File: src/rtl/index_aux_pkg.sv
// rtl/index_aux_pkg.sv - shared defaults and FSM state type for the index aux LUT loader
package index_aux_pkg;

    localparam int DEPTH_DEF  = 512;
    localparam int ADDR_W_DEF = 9;
    localparam int DATA_W_DEF = 8;

    typedef enum logic [1:0] {
        ST_IDLE    = 2'd0,
        ST_COLLECT = 2'd1,
        ST_WRITE   = 2'd2,
        ST_FINISH  = 2'd3
    } state_t;

endpackage

File: src/rtl/index_aux_byte_packer.sv
// rtl/index_aux_byte_packer.sv - gathers four accepted bytes into the four bank data lanes
module index_aux_byte_packer
    import index_aux_pkg::*;
#(
    parameter int DATA_W = DATA_W_DEF
) (
    input  logic              clk,
    input  logic              rst_n,
    input  logic              clear,
    input  logic              accept,
    input  logic [DATA_W-1:0] in_data,
    output logic              last,
    output logic [DATA_W-1:0] data1,
    output logic [DATA_W-1:0] data2,
    output logic [DATA_W-1:0] data3,
    output logic [DATA_W-1:0] data4
);

    logic [1:0] byte_cnt;

    // clear wins over accept so an aborted partial group never completes
    assign last = accept && !clear && (byte_cnt == 2'd3);

    always_ff @(posedge clk) begin
        if (!rst_n) begin
            byte_cnt <= 2'd0;
            data1    <= '0;
            data2    <= '0;
            data3    <= '0;
            data4    <= '0;
        end else if (clear) begin
            byte_cnt <= 2'd0;
        end else if (accept) begin
            case (byte_cnt)
                2'd0:    data1 <= in_data;
                2'd1:    data2 <= in_data;
                2'd2:    data3 <= in_data;
                default: data4 <= in_data;
            endcase
            byte_cnt <= byte_cnt + 2'd1;
        end
    end

endmodule

File: src/rtl/index_aux_lut_loader.sv
// rtl/index_aux_lut_loader.sv - streams bytes into four LUT banks, one address per four bytes
module index_aux_lut_loader
    import index_aux_pkg::*;
#(
    parameter int DEPTH  = DEPTH_DEF,
    parameter int ADDR_W = ADDR_W_DEF,
    parameter int DATA_W = DATA_W_DEF
) (
    input  logic              clk,
    input  logic              rst_n,
    input  logic              start,
    input  logic              abort,
    input  logic              rd_active,
    input  logic              in_valid,
    input  logic [DATA_W-1:0] in_data,
    output logic              in_ready,
    output logic              wr_en,
    output logic [ADDR_W-1:0] wr_addr,
    output logic [DATA_W-1:0] wr_data1,
    output logic [DATA_W-1:0] wr_data2,
    output logic [DATA_W-1:0] wr_data3,
    output logic [DATA_W-1:0] wr_data4,
    output logic              busy,
    output logic              done
);

    localparam logic [ADDR_W-1:0] LAST_ADDR = ADDR_W'(DEPTH - 1);

    state_t            state, state_nxt;
    logic [ADDR_W-1:0] addr;
    logic              start_run;
    logic              addr_inc;
    logic              addr_wrap;
    logic              group_last;
    logic              accept;

    assign in_ready = (state == ST_COLLECT) && !rd_active;
    assign accept   = in_valid && in_ready;
    assign busy     = (state != ST_IDLE);
    assign wr_addr  = addr;

    index_aux_byte_packer #(
        .DATA_W (DATA_W)
    ) u_packer (
        .clk     (clk),
        .rst_n   (rst_n),
        .clear   (abort || start_run),
        .accept  (accept),
        .in_data (in_data),
        .last    (group_last),
        .data1   (wr_data1),
        .data2   (wr_data2),
        .data3   (wr_data3),
        .data4   (wr_data4)
    );

    always_ff @(posedge clk) begin
        if (!rst_n) begin
            state <= ST_IDLE;
            addr  <= '0;
        end else begin
            state <= state_nxt;
            if (start_run || addr_wrap) begin
                addr <= '0;
            end else if (addr_inc) begin
                addr <= addr + ADDR_W'(1);
            end
        end
    end

    always_comb begin
        state_nxt = state;
        start_run = 1'b0;
        addr_inc  = 1'b0;
        addr_wrap = 1'b0;
        wr_en     = 1'b0;
        done      = 1'b0;
        case (state)
            ST_IDLE: begin
                if (start && !abort) begin
                    state_nxt = ST_COLLECT;
                    start_run = 1'b1;
                end
            end
            ST_COLLECT: begin
                if (group_last) begin
                    state_nxt = ST_WRITE;
                end
            end
            ST_WRITE: begin
                // the read side owns the banks while rd_active is high
                if (!rd_active) begin
                    wr_en = 1'b1;
                    if (addr == LAST_ADDR) begin
                        addr_wrap = 1'b1;
                        state_nxt = ST_FINISH;
                    end else begin
                        addr_inc  = 1'b1;
                        state_nxt = ST_COLLECT;
                    end
                end
            end
            ST_FINISH: begin
                done      = 1'b1;
                state_nxt = ST_IDLE;
            end
            default: state_nxt = ST_IDLE;
        endcase
        if (abort) begin
            state_nxt = ST_IDLE;
            wr_en     = 1'b0;
            done      = 1'b0;
            addr_inc  = 1'b0;
            addr_wrap = 1'b0;
        end
    end

endmodule

File: config.mk
export PLATFORM = asap7
export DESIGN_NAME = index_aux_lut_loader
export DESIGN_NICKNAME = d
export VERILOG_FILES = /design/src/rtl/index_aux_pkg.sv /design/src/rtl/index_aux_byte_packer.sv /design/src/rtl/index_aux_lut_loader.sv
export SDC_FILE = /design/constraint.sdc
export NUM_CORES = 1
export LEC_CHECK = 0
export BUFFER_PORTS_ARGS = -buffer_cell BUFx3_ASAP7_75t_R
export CORE_ASPECT_RATIO = 0.9
export CORE_UTILIZATION = 40
export CORNER = WC
export DETAILED_ROUTE_END_ITERATION = 7
export GPL_ROUTABILITY_DRIVEN = 0
export SYNTH_ARGS = -nofsm -noshare
export SYNTH_HDL_FRONTEND = slang
export SYNTH_SLANG_ARGS = --single-unit
export TNS_END_PERCENT = 50
File: constraint.sdc
# times in ps, capacitances in fF
create_clock -name clk -period 523 [get_ports clk]
set_input_delay 52.3 -clock clk [delete_from_list [all_inputs] [get_ports clk]]
set_output_delay 52.3 -clock clk [all_outputs]
set_load 2 [all_outputs]
==> Word level (Yosys, flattened, before mapping) <==
Index checks and enable logic that the tools add are counted.
{ "op_classes": {"mux": 20, "eq_ne": 10, "reduce_logical": 22, "addsub": 2, "n_bitwise": 3} }
{ "ops": {"columns": ["operator", "n"], "rows": [
  ["$mux W1", 15],
  ["$reduce_and A3 Y1", 5],
  ["$add A9 B1 Y9 const B", 1],
  ["$eq A9 B9 Y1 const B", 1],
  ["$eq A2 B2 Y1 const B", 4],
  ["$mux W2", 4],
  ["$pmux W2 S4", 1],
  ["$ne A2 B2 Y1 const B", 3],
  ["$reduce_or A2 Y1", 3],
  ["$logic_and A1 B1 Y1", 5],
  ["$eq A2 B1 Y1 const B", 2],
  ["$logic_not A2 Y1", 2],
  ["$logic_not A1 Y1", 3],
  ["$not A1 Y1", 3],
  ["$reduce_or A3 Y1", 1],
  ["$add A2 B1 Y2 const B", 1],
  ["$logic_or A1 B1 Y1", 2],
  ["$reduce_bool A2 Y1", 1]
]} }
{ "totals": {"input_bits": 14, "word_cells": 64, "reg_bits": 45} }

==> Depth between registers and ports, before layout <==
Gate-level depths: netlist of the first run.
{ "depth": {"depth_word": 10, "mapped_depth": 8} }

==> By module <==
From an unflattened synthesis of the first run, not the netlist that was laid out.
{ "hier_totals": {"hier_cells": 278, "hier_area_um2": 36.669} }
{ "by_module_without_submodules": {"columns": ["module", "cells_per_inst", "area_each_um2", "n_inst"], "rows": [
  ["index_aux_byte_packer", 191, 25.967, 1],
  ["index_aux_lut_loader", 87, 10.702, 1]
]} }

==> Least setup slack after synthesis of the first run <==
No wires, ideal clock.
{ "synth_path": {"path_type": "register to register", "from": "reg state[1]", "to": "reg u_packer.data3[0]", "stages_incl_launch_ff": 9, "t_arrival_ps": 375.2, "setup_slack_ps": 121.0, "period_less_slack_ps": 402.0, "setup_ps": 26.9, "path_cell_list": "DFFHQNx1 > BUFx6f > INVx2 > OR5x1 > BUFx6f > BUFx3 > NOR2x1 > OA211x2 > BUFx6f"} }
{ "synth_via": {"elab_chain_len": 5, "elab_cells_between_ends": 8, "classes_between": "eq/ne: 1; mux: 1; bitwise: 1; reduce/logical: 5"} }
{ "synth_lines": {"columns": ["item", "line", "text"], "rows": [
  ["from (decl)", "index_aux_lut_loader.sv:29", "state_t state, state_nxt;"],
  ["from (signal assigned)", "index_aux_lut_loader.sv:62", "state <= state_nxt;"],
  ["$logic_not A2 Y1", "index_aux_lut_loader.sv:78", "case (state)"],
  ["$mux W1", "index_aux_lut_loader.sv:78", null],
  ["$logic_or A1 B1 Y1", "index_aux_lut_loader.sv:47", ".clear (abort || start_run),"],
  ["$not A1 Y1 (no line)", null, null],
  ["$reduce_and A3 Y1 (no line) *", null, null],
  ["to (signal assigned)", "index_aux_byte_packer.sv:37", "2'd2: data3 <= in_data;"],
  ["to (decl)", "index_aux_byte_packer.sv:15", "output logic [DATA_W-1:0] data3,"]
]} }
Mark *: on every way between the ends. The rest lies on a longest branch, timed or not.
A chain may end at the register's enable or synchronous reset.

==> Worst setup path after layout of the first run <==
{ "layout_path": {"from": "reg state[1]", "to": "out wr_en"} }
{ "layout_via": {"elab_chain_len": 3} }
{ "layout_lines": {"columns": ["item", "line", "text"], "rows": [
  ["$eq A2 B2 Y1", "index_aux_lut_loader.sv:78", null],
  ["$mux W1", "index_aux_lut_loader.sv:78", null],
  ["$mux W1", "index_aux_lut_loader.sv:109", "if (abort) begin"],
  ["to (decl)", "index_aux_lut_loader.sv:17", "output logic wr_en,"]
]} }
No other way between the ends.

==> results.md, run 1 <==
- CTS tree: done
- CTS clk-pin slew, worst paths: around 66 ps
- Antenna fix cells: 0
- Fin Setup TNS: 0 ps
- Yosys cell types: 24
- Drt wl/cell: 1.80 um
- Largest net degree at the start of global routing: 36
- WHS: between 15 and 20 ps
- Skew-Pair Late Insertion Delay: roughly 86 ps
- First-pass GRT wire length: 1000 um
- WP data arrival: roughly 420 ps
- WP data required: approximately 470 ps
- Max Cap Violations: 0
- CP Max Fanout: 6
- Buffers and inverters on the worst path: 3
- Clk_skew: ~11 ps
- Synthesized area: 34.3 um2
- Num rows: 32
- Final min period: 476 ps
- Area Overhead vs Synth: 8.37%
- Capturing point of the worst reg2reg path: state[1]
- Die Footprint: between 100 and 150 um2
- Crit path cell chain: BUFx2, OR2x2, OR3x1, INVx1, BUFx3
- Flops & latches, synth: 45
- Worst slew margin: around 44%
- Grt total ovfl: 0
- Worst R2R Start: state[1]
- Clock sinks: 45
- Number of buffers created by CTS: 5
- Hold path endpoint: u_packer.byte_cnt[0]
- Clock root buffer: BUFx2
- Worst IR Drop VDD: between 1 and 1.5 mV
- Layout cell share with drive strength beyond 1: approximately 43%
- Antenna viol nets, final: 0
- CP peak stage delay: between 100 and 150 ps
- Port Buf Inserts: 58
- All-Layer GR Usage: 6.24%
- Num ports: between 50 and 60
- Longest Clk Path Bufs: 2
- Slowest cell on crit path: DFFHQNx1
- Fill cells: 440
- Nets: about 300
- Final hold vios: 0
- CP endpoint kind: primary output
- Cell area power density: approximately 4200 mW/mm2
- Via density: 6.55
- DR iter-0 viols: 95
- Hold path start: abort
- LEAKAGE: between 500 and 600 nW
- Mapped Cells: roughly 270
- Htree depth: 2
- Worst-Margin Slew: around 180 ps
- Sequential area share after synthesis: between 30% and 40%
- Yosys warns: 1
- Post-Route WL: around 640 um
- DR DRC count: 0
- Outcome: completed
- Pins Over Slew Limit: 0
- Max Clk Rate: ~2100 MHz
- Die extent in x: ~12 um
- Worst setup SP type: flip-flop
- Via count: roughly 2300
- Unrepaired setup endpoints after global routing: false
- Initial Util: about two fifths
- Hpwl dp: roughly 470 um
- R2R setup slack: approximately 73 ps
- Number of global-route vias before repair: approximately 2200
- Final worst-path cycle share: 91.0%
- Average size of a mapped cell: between 0.1 and 0.15 um2
- DRT Pass-1 Iters: 2
- Core Box Area: 84.0 um2
- Die Ht: ~11 um
- Syn_nets: roughly 290
- HP Class: in2reg
- CP delay by family, top: flip-flops
- Worst hold path depth: 3
- CP Class: reg2out
- Post-CTS setup buffer count: 0
- Setup violations, final: 0
- Cts repair resizes: 0
- Hold Buf Count CTS: 0
- Cells on worst reg2reg path: 5
-- Yosys cell counts --
cell type,instances,area share [%]
INVx2,1,0.17
OR5x1,3,1.0
BUFx6f,21,8.9
OA31x2,2,1.3
DFFHQNx1,45,38
AOI21x1,2,0.68
INVx1,49,6.2
NAND2x1,3,0.76
OR3x1,23,5.9
OA21x2,5,1.5
AND2x2,3,0.76
XNOR2x2,2,0.93
NOR2x1,4,1.0
OR4x1,18,5.4
BUFx3,3,0.76
BUFx12f,2,1.5
NOR3x1,3,1.4
BUFx2,25,5.3
OR2x2,4,1.0
AND4x1,3,0.89
OAI21x1,4,1.4
AO21x1,1,0.25
AND3x1,7,1.8
OA211x2,38,13
-- metal layers --
metal	share of wire (%)	up-vias	GRT usage (%)	wire (um)
M1	-	923	-	-
M3	45	122	11.1	285
M6	0	0	0	0
M7	0	-	0	0
M4	7.4	49	2.45	47
M5	7.2	0	3.25	46
M2	40	1225	13.9	258
-- registers in the layout (all words and copies together), names as in the netlist --
name / count
u_packer.data4: 8
u_packer.data3: 8
state: 2
u_packer.data1: 8
wr_addr: 9
u_packer.byte_cnt: 2
u_packer.data2: 8
-- logic make-up (layout without fill, tap and decap cells) --
| group | after synthesis | after routing | share of synthesized area (%) |
|---|---|---|---|
| buffers and inverters | 101 | 120 | 22.9 |
| AND/OR/NAND/NOR | 71 | 71 | 19.9 |
| AO/OA/AOI/OAI | 52 | 52 | 18.0 |
| flip-flops | 45 | 45 | 38.2 |
| XOR/XNOR | 2 | 2 | 0.935 |
-- power by group --
| group | internal (mW) | leakage (nW) | switching [mW] |
|---|---|---|---|
| Clock | 0.0391 | 25.5 | 0.0273 |
| Sequential | 0.0802 | 113 | 0.000384 |
| Combinational | 0.00386 | 417 | 0.00484 |
-- cell usage in the layout (no fill, tap or decap) --
| master | count |
|---|---|
| NOR2x1 | 4 |
| NAND2x1 | 3 |
| AOI21x1 | 2 |
| INVx1 | 49 |
| XNOR2x2 | 2 |
| OA21x2 | 5 |
| AO21x1 | 1 |
| OA211x2 | 38 |
| OA31x2 | 2 |
| OR3x1 | 23 |
| AND3x1 | 7 |
| DFFHQNx1 | 45 |
| AND4x1 | 3 |
| INVx2 | 1 |
| OR4x1 | 18 |
| BUFx2 | 10 |
| NOR3x1 | 3 |
| OR5x1 | 3 |
| BUFx3 | 58 |
| BUFx24 | 2 |
| OR2x2 | 4 |
| OAI21x1 | 4 |
| AND2x2 | 3 |
-- stage by stage --
stage                     setup WS, ps  power, mW  instances  util (%)  cell area (um2)
after CTS                         47.5      0.157        354      44.3             37.2
after detailed placement          80.0     0.0932        346      42.7             35.9
final                             47.0      0.156        354      44.3             37.2
after floorplan                    121     0.0898        271         -             34.3
after global placement            81.9     0.0931        346      42.7             35.9
after global routing              32.9      0.160        354      44.3             37.2
-- worst max path at each step --
stage                        start           endpoint  slack (ps)  cells after the start
after global placement    state[1]           state[1]          82                      5
after floorplan           state[1]  u_packer.data3[0]         121                      8
after CTS                 state[1]              wr_en          47                      5
after global routing      state[1]              wr_en          33                      5
after detailed placement  state[1]           state[1]          80                      5
final                     state[1]              wr_en          47                      5
-- tightest hold or removal path, stage by stage --
cell    delay [ps]
BUFx3           24
INVx1           25
AND3x1          30
-- cell type report --
| class | count | area [um2] | area share [%] |
|---|---|---|---|
| Multi-Input combinational cell | 125 | 13.3 | 35.8 |
| Inverter | 50 | 2.20 | 5.92 |
| Sequential cell | 45 | 13.1 | 35.3 |
| Tap cell | 64 | 1.87 | 5.02 |
| Timing Repair Buffer | 62 | 5.37 | 14.4 |
| Clock buffer | 8 | 1.31 | 3.53 |
Note: power is estimated with default switching activity, not from simulation.
==> inputs of run 2 (changes only) <==
--- a/config.mk
+++ b/config.mk
@@ -11,6 +11,7 @@
 export CORNER = WC
 export DETAILED_ROUTE_END_ITERATION = 7
 export GPL_ROUTABILITY_DRIVEN = 0
+export PLACE_DENSITY = 0.69
 export SYNTH_ARGS = -nofsm -noshare
 export SYNTH_HDL_FRONTEND = slang
 export SYNTH_SLANG_ARGS = --single-unit
==> results.md, run 2 (synthesized netlist as in run 1, its figures left out) <==
- Fin Setup TNS: 0 ps
- Outcome: completed
- Buffers and inverters on the worst path: 2
- Crit path cell chain: INVx2, OR5x1, BUFx2, NOR2x1, OA31x2
- CTS tree: done
- First-pass GRT wire length: 965 um
- Core Box Area: 84.0 um2
- Part of the power in registers: 56.0%
- Drt wl/cell: between 1.5 and 2 um
- All-Layer GR Usage: under 10%
- Clock share of power: 37.7%
- Worst IR Drop VDD: approximately 1.5 mV
- Num rows: 32
- Most common cell after layout, fill and taps aside: BUFx3
- Final min period: around 450 ps
- CP endpoint kind: flip-flop
- Htree depth: 2
- Initial Util: about two fifths
- Die Ht: 10.8 um
- Final worst-path cycle share: between 80% and 90%
- M4 Routed Length: 39 um
- Final hold vios: 0
- CTS clk-pin slew, worst paths: ~73 ps
- Worst setup SP type: flip-flop
- Clk_skew: 11.0 ps
- Num ports: 59
- Worst-Margin Slew: 175 ps
- CP peak stage delay: 129 ps
- Switch Pwr: 0.0329 mW
- HP Class: in2reg
- CP Max Fanout: 35
- Antenna viol nets, final: 0
- Most frequent cells in the layout: 58 x BUFx3, 49 x INVx1, 45 x DFFHQNx1, 38 x OA211x2, 23 x OR3x1
- Fill cells: ~450
- Cell area power density: 3890 mW/mm2
- Slowest cell on crit path: DFFHQNx1
- Longest Clk Path Bufs: 2
- Cts repair resizes: 0
- Routed wl M3: ~280 um
- Pins Over Slew Limit: 0
- Clock root buffer: BUFx2
- Max Cap Violations: 0
- CP Class: reg2reg
- Switch share: around 23%
- Via count: between 2000 and 2500
- Via density: about 6.4
- Number of global-route vias before repair: 2114
- Post-Route WL: 605 um
- DRT Pass-1 Iters: 4
- WP data required: roughly 600 ps
- Pwr Total: approximately 0.14 mW
- DR iter-0 viols: 96
- WP data arrival: between 500 and 600 ps
- DR DRC count: 0
- LEAKAGE: roughly 550 nW
- Post-CTS setup buffer count: 0
- Max Clk Rate: 2220 MHz
- Largest net degree at the start of global routing: 36
- M2 WL: 239 um
- Number of buffers created by CTS: 5
- Skew-Pair Late Insertion Delay: ~85 ps
- Nets: about 300
- Hpwl dp: roughly 460 um
- Area Overhead vs Synth: 7.95%
- Power Internal: approximately 0.11 mW
- Die extent in x: around 12 um
- Port Buf Inserts: 58
- Max reg flops: 9
- Final worst slack: approximately 70 ps
- Clock sinks: 45
- Layout cell share with drive strength beyond 1: between 40% and 50%
- Unrepaired setup endpoints after global routing: false
- Worst slew margin: a little under half
- Hold Buf Count CTS: 0
- Setup violations, final: 0
- Fin util: 44.1%
- Comb pwr share: 6.3%
- DP Worst Slack: 74.5 ps
- Grt total ovfl: 0
- Antenna fix cells: 0
- Die Footprint: 127 um2
- CP delay by family, top: simple AND/OR/NAND/NOR gates
run 2: changes by cell type in the layout (fill, tap and decap cells not counted), sizes merged:
cell,delta
CKINVDC,+1
BUF,-2
run 2: worst paths after layout:
check | from | to | slack, ps | depth (start not counted)
max | state[1] | state[1] | 72 | 5
min | abort | u_packer.byte_cnt[0] | 12 | 3
min reg2reg | wr_addr[2] | wr_addr[2] | 83 | 1
max reg2reg | state[1] | state[1] | 72 | 5
run 2: tightest hold or removal path, cell delays in order:
cell	delay [ps]
BUFx3	24
INVx1	25
AND3x1	29
run 2: final cells by class:
cell class | count | area (um2) | share of cell area (%)
multi-input cells | 125 | 13.3 | 35.9
clock buffers | 7 | 0.919 | 2.48
inverters | 50 | 2.20 | 5.94
well taps | 64 | 1.87 | 5.04
repair buffers | 61 | 5.29 | 14.3
flip-flops and latches | 45 | 13.1 | 35.4
clock inverters | 1 | 0.321 | 0.866
run 2: per-stage QoR:
stage | std cells | hold slack [ps] | cell area (um2)
after global routing | 353 | 8.46 | 37.0
after global placement | 345 | 86.0 | 35.8
after detailed placement | 345 | 86.4 | 35.8
after CTS | 353 | 10.4 | 37.0
after floorplan | 271 | 76.0 | 34.3
final | 353 | 11.8 | 37.0
run 2: layer usage:
layer	GRT usage, %	vias to the layer above	part of all wire, %
M3	11.1	117	46
M1	-	921	-
M6	0	0	0
M7	0	-	0
M4	1.85	45	6.4
M2	13.0	1162	40
M5	3.15	0	7.4
run 2: power by group through the flow:
stage	Clock (mW)	Sequential, mW	Combinational [mW]
after floorplan	0	0.0839	0.00587
after global placement	0	0.0841	0.00897
after detailed placement	0	0.0841	0.00904
after CTS	0.0549	0.0807	0.00905
after global routing	0.0571	0.0808	0.00944
final	0.0544	0.0807	0.00906
==> inputs of run 3 (changes only) <==
--- a/config.mk
+++ b/config.mk
@@ -5,13 +5,13 @@
 export SDC_FILE = /design/constraint.sdc
 export NUM_CORES = 1
 export LEC_CHECK = 0
-export BUFFER_PORTS_ARGS = -buffer_cell BUFx3_ASAP7_75t_R
 export CORE_ASPECT_RATIO = 0.9
 export CORE_UTILIZATION = 40
 export CORNER = WC
 export DETAILED_ROUTE_END_ITERATION = 7
+export DONT_BUFFER_PORTS = 1
 export GPL_ROUTABILITY_DRIVEN = 0
-export PLACE_DENSITY = 0.69
+export PLACE_DENSITY = 0.63
 export SYNTH_ARGS = -nofsm -noshare
 export SYNTH_HDL_FRONTEND = slang
 export SYNTH_SLANG_ARGS = --single-unit
==> results.md, run 3 (synthesized netlist as in run 1, its figures left out) <==
- Fill cells: roughly 420
- CP peak stage delay: roughly 140 ps
- Number of global-route vias before repair: 1845
- Initial Util: about two fifths
- DP Worst Slack: 88.0 ps
- Post-CTS setup buffer count: 0
- Most frequent cells in the layout: 49 x INVx1, 45 x DFFHQNx1, 38 x OA211x2, 23 x OR3x1, 18 x OR4x1
- Final min period: around 440 ps
- Worst slew margin: between 50% and 60%
- Placed Cells: between 200 and 300
- Antenna fix cells: 0
- Worst setup SP type: flip-flop
- Via count: around 2000
- WP data required: 586 ps
- Unrepaired setup endpoints after global routing: false
- Largest net degree at the start of global routing: 36
- Pins Over Slew Limit: 0
- Setup violations, final: 0
- Die Ht: approximately 11 um
- CTS clk-pin slew, worst paths: roughly 65 ps
- Clock sinks: 45
- Final worst slack: around 80 ps
- CP Class: reg2reg
- Grt total ovfl: 0
- Max reg flops: 9
- Core Box Area: 84.0 um2
- Clock root buffer: BUFx2
- Crit path cell chain: INVx2, OR5x1, BUFx3, NOR2x1, OA211x2
- Slowest cell on crit path: DFFHQNx1
- All-Layer GR Usage: slightly below 6%
- Port Buf Inserts: 0
- Drt wl/cell: 2.06 um
- Num rows: 32
- LEAKAGE: about 370 nW
- Hold Buf Count CTS: 2
- Area Overhead vs Synth: -8.16%
- Worst-Margin Slew: 140 ps
- DR DRC count: 0
- Fin Setup TNS: 0 ps
- Number of buffers created by CTS: 5
- Nets: 247
- Max Clk Rate: 2270 MHz
- Die extent in x: 11.8 um
- Via density: just under 7
- Htree depth: 2
- Final hold vios: 0
- Skew-Pair Late Insertion Delay: 83 ps
- Outcome: completed
- Most common cell after layout, fill and taps aside: INVx1
- WP data arrival: just over 500 ps
- Longest Clk Path Bufs: 2
- Num ports: 59
- Hpwl dp: roughly 440 um
- CTS tree: done
- Final cell count without fillers: 297
- Layout cell share with drive strength beyond 1: between 20% and 30%
- First-pass GRT wire length: roughly 930 um
- DRT Pass-1 Iters: 4
- Cts repair resizes: 0
- Die Footprint: 127 um2
- Final worst-path cycle share: roughly 84%
- DR iter-0 viols: 59
- Cell area power density: 3880 mW/mm2
- Antenna viol nets, final: 0
- WHS: 6.87 ps
- CP endpoint kind: flip-flop
- Max Cap Violations: 0
- CP Max Fanout: 35
- Clk_skew: between 8 and 9 ps
- Post-Route WL: a little over 600 um
- Worst IR Drop VDD: 1.11 mV
- HP Class: in2reg
run 3: area by class of cell:
cell class / instances / area, um2 / share of cell area, %
multi-input cells: 125 / 13.3 / 42.2
repair buffers: 6 / 0.452 / 1.43
well taps: 64 / 1.87 / 5.92
inverters: 50 / 2.20 / 6.99
flip-flops and latches: 45 / 13.1 / 41.6
clock buffers: 5 / 0.365 / 1.16
clock inverters: 2 / 0.190 / 0.602
run 3: worst max-delay path: cells and delay by family (launching register included):
kind                   cells  cell delay, ps
AO/OA/AOI/OAI              1              57
buffers and inverters      2              90
flip-flops                 1             141
AND/OR/NAND/NOR            2             127
run 3: layer usage:
layer / vias up / wire length (um) / global-route usage, %
M7: - / 0 / 0
M5: 0 / 59 / 3.25
M4: 47 / 63 / 2.83
M1: 810 / - / -
M2: 1036 / 223 / 11.8
M3: 123 / 267 / 11.2
M6: 0 / 0 / 0
run 3: through the flow:
step / power, mW / util [%] / instance area, um2
floorplan: 0.0898 / - / 34.3
global route: 0.126 / 37.5 / 31.5
global placement: 0.0886 / 36.6 / 30.7
finish: 0.122 / 37.5 / 31.5
detailed placement: 0.0886 / 36.6 / 30.7
CTS: 0.123 / 37.4 / 31.4
run 3: worst paths after layout:
path | start | end | slack (ps) | cells past startpoint
worst min-delay path | rd_active | wr_addr[2] | 7 | 3
worst min register to register | wr_addr[2] | wr_addr[2] | 85 | 1
worst max register to register | state[1] | u_packer.data4[2] | 82 | 5
worst max-delay path | state[1] | u_packer.data4[2] | 82 | 5
run 3: where the power goes:
part           switching (mW)  total (mW)  internal [mW]  leakage [nW]
sequential           0.000481      0.0808         0.0802           113
clock                  0.0264      0.0361        0.00966          7.90
combinational         0.00305     0.00538        0.00208           253
total                  0.0299       0.122         0.0919           374
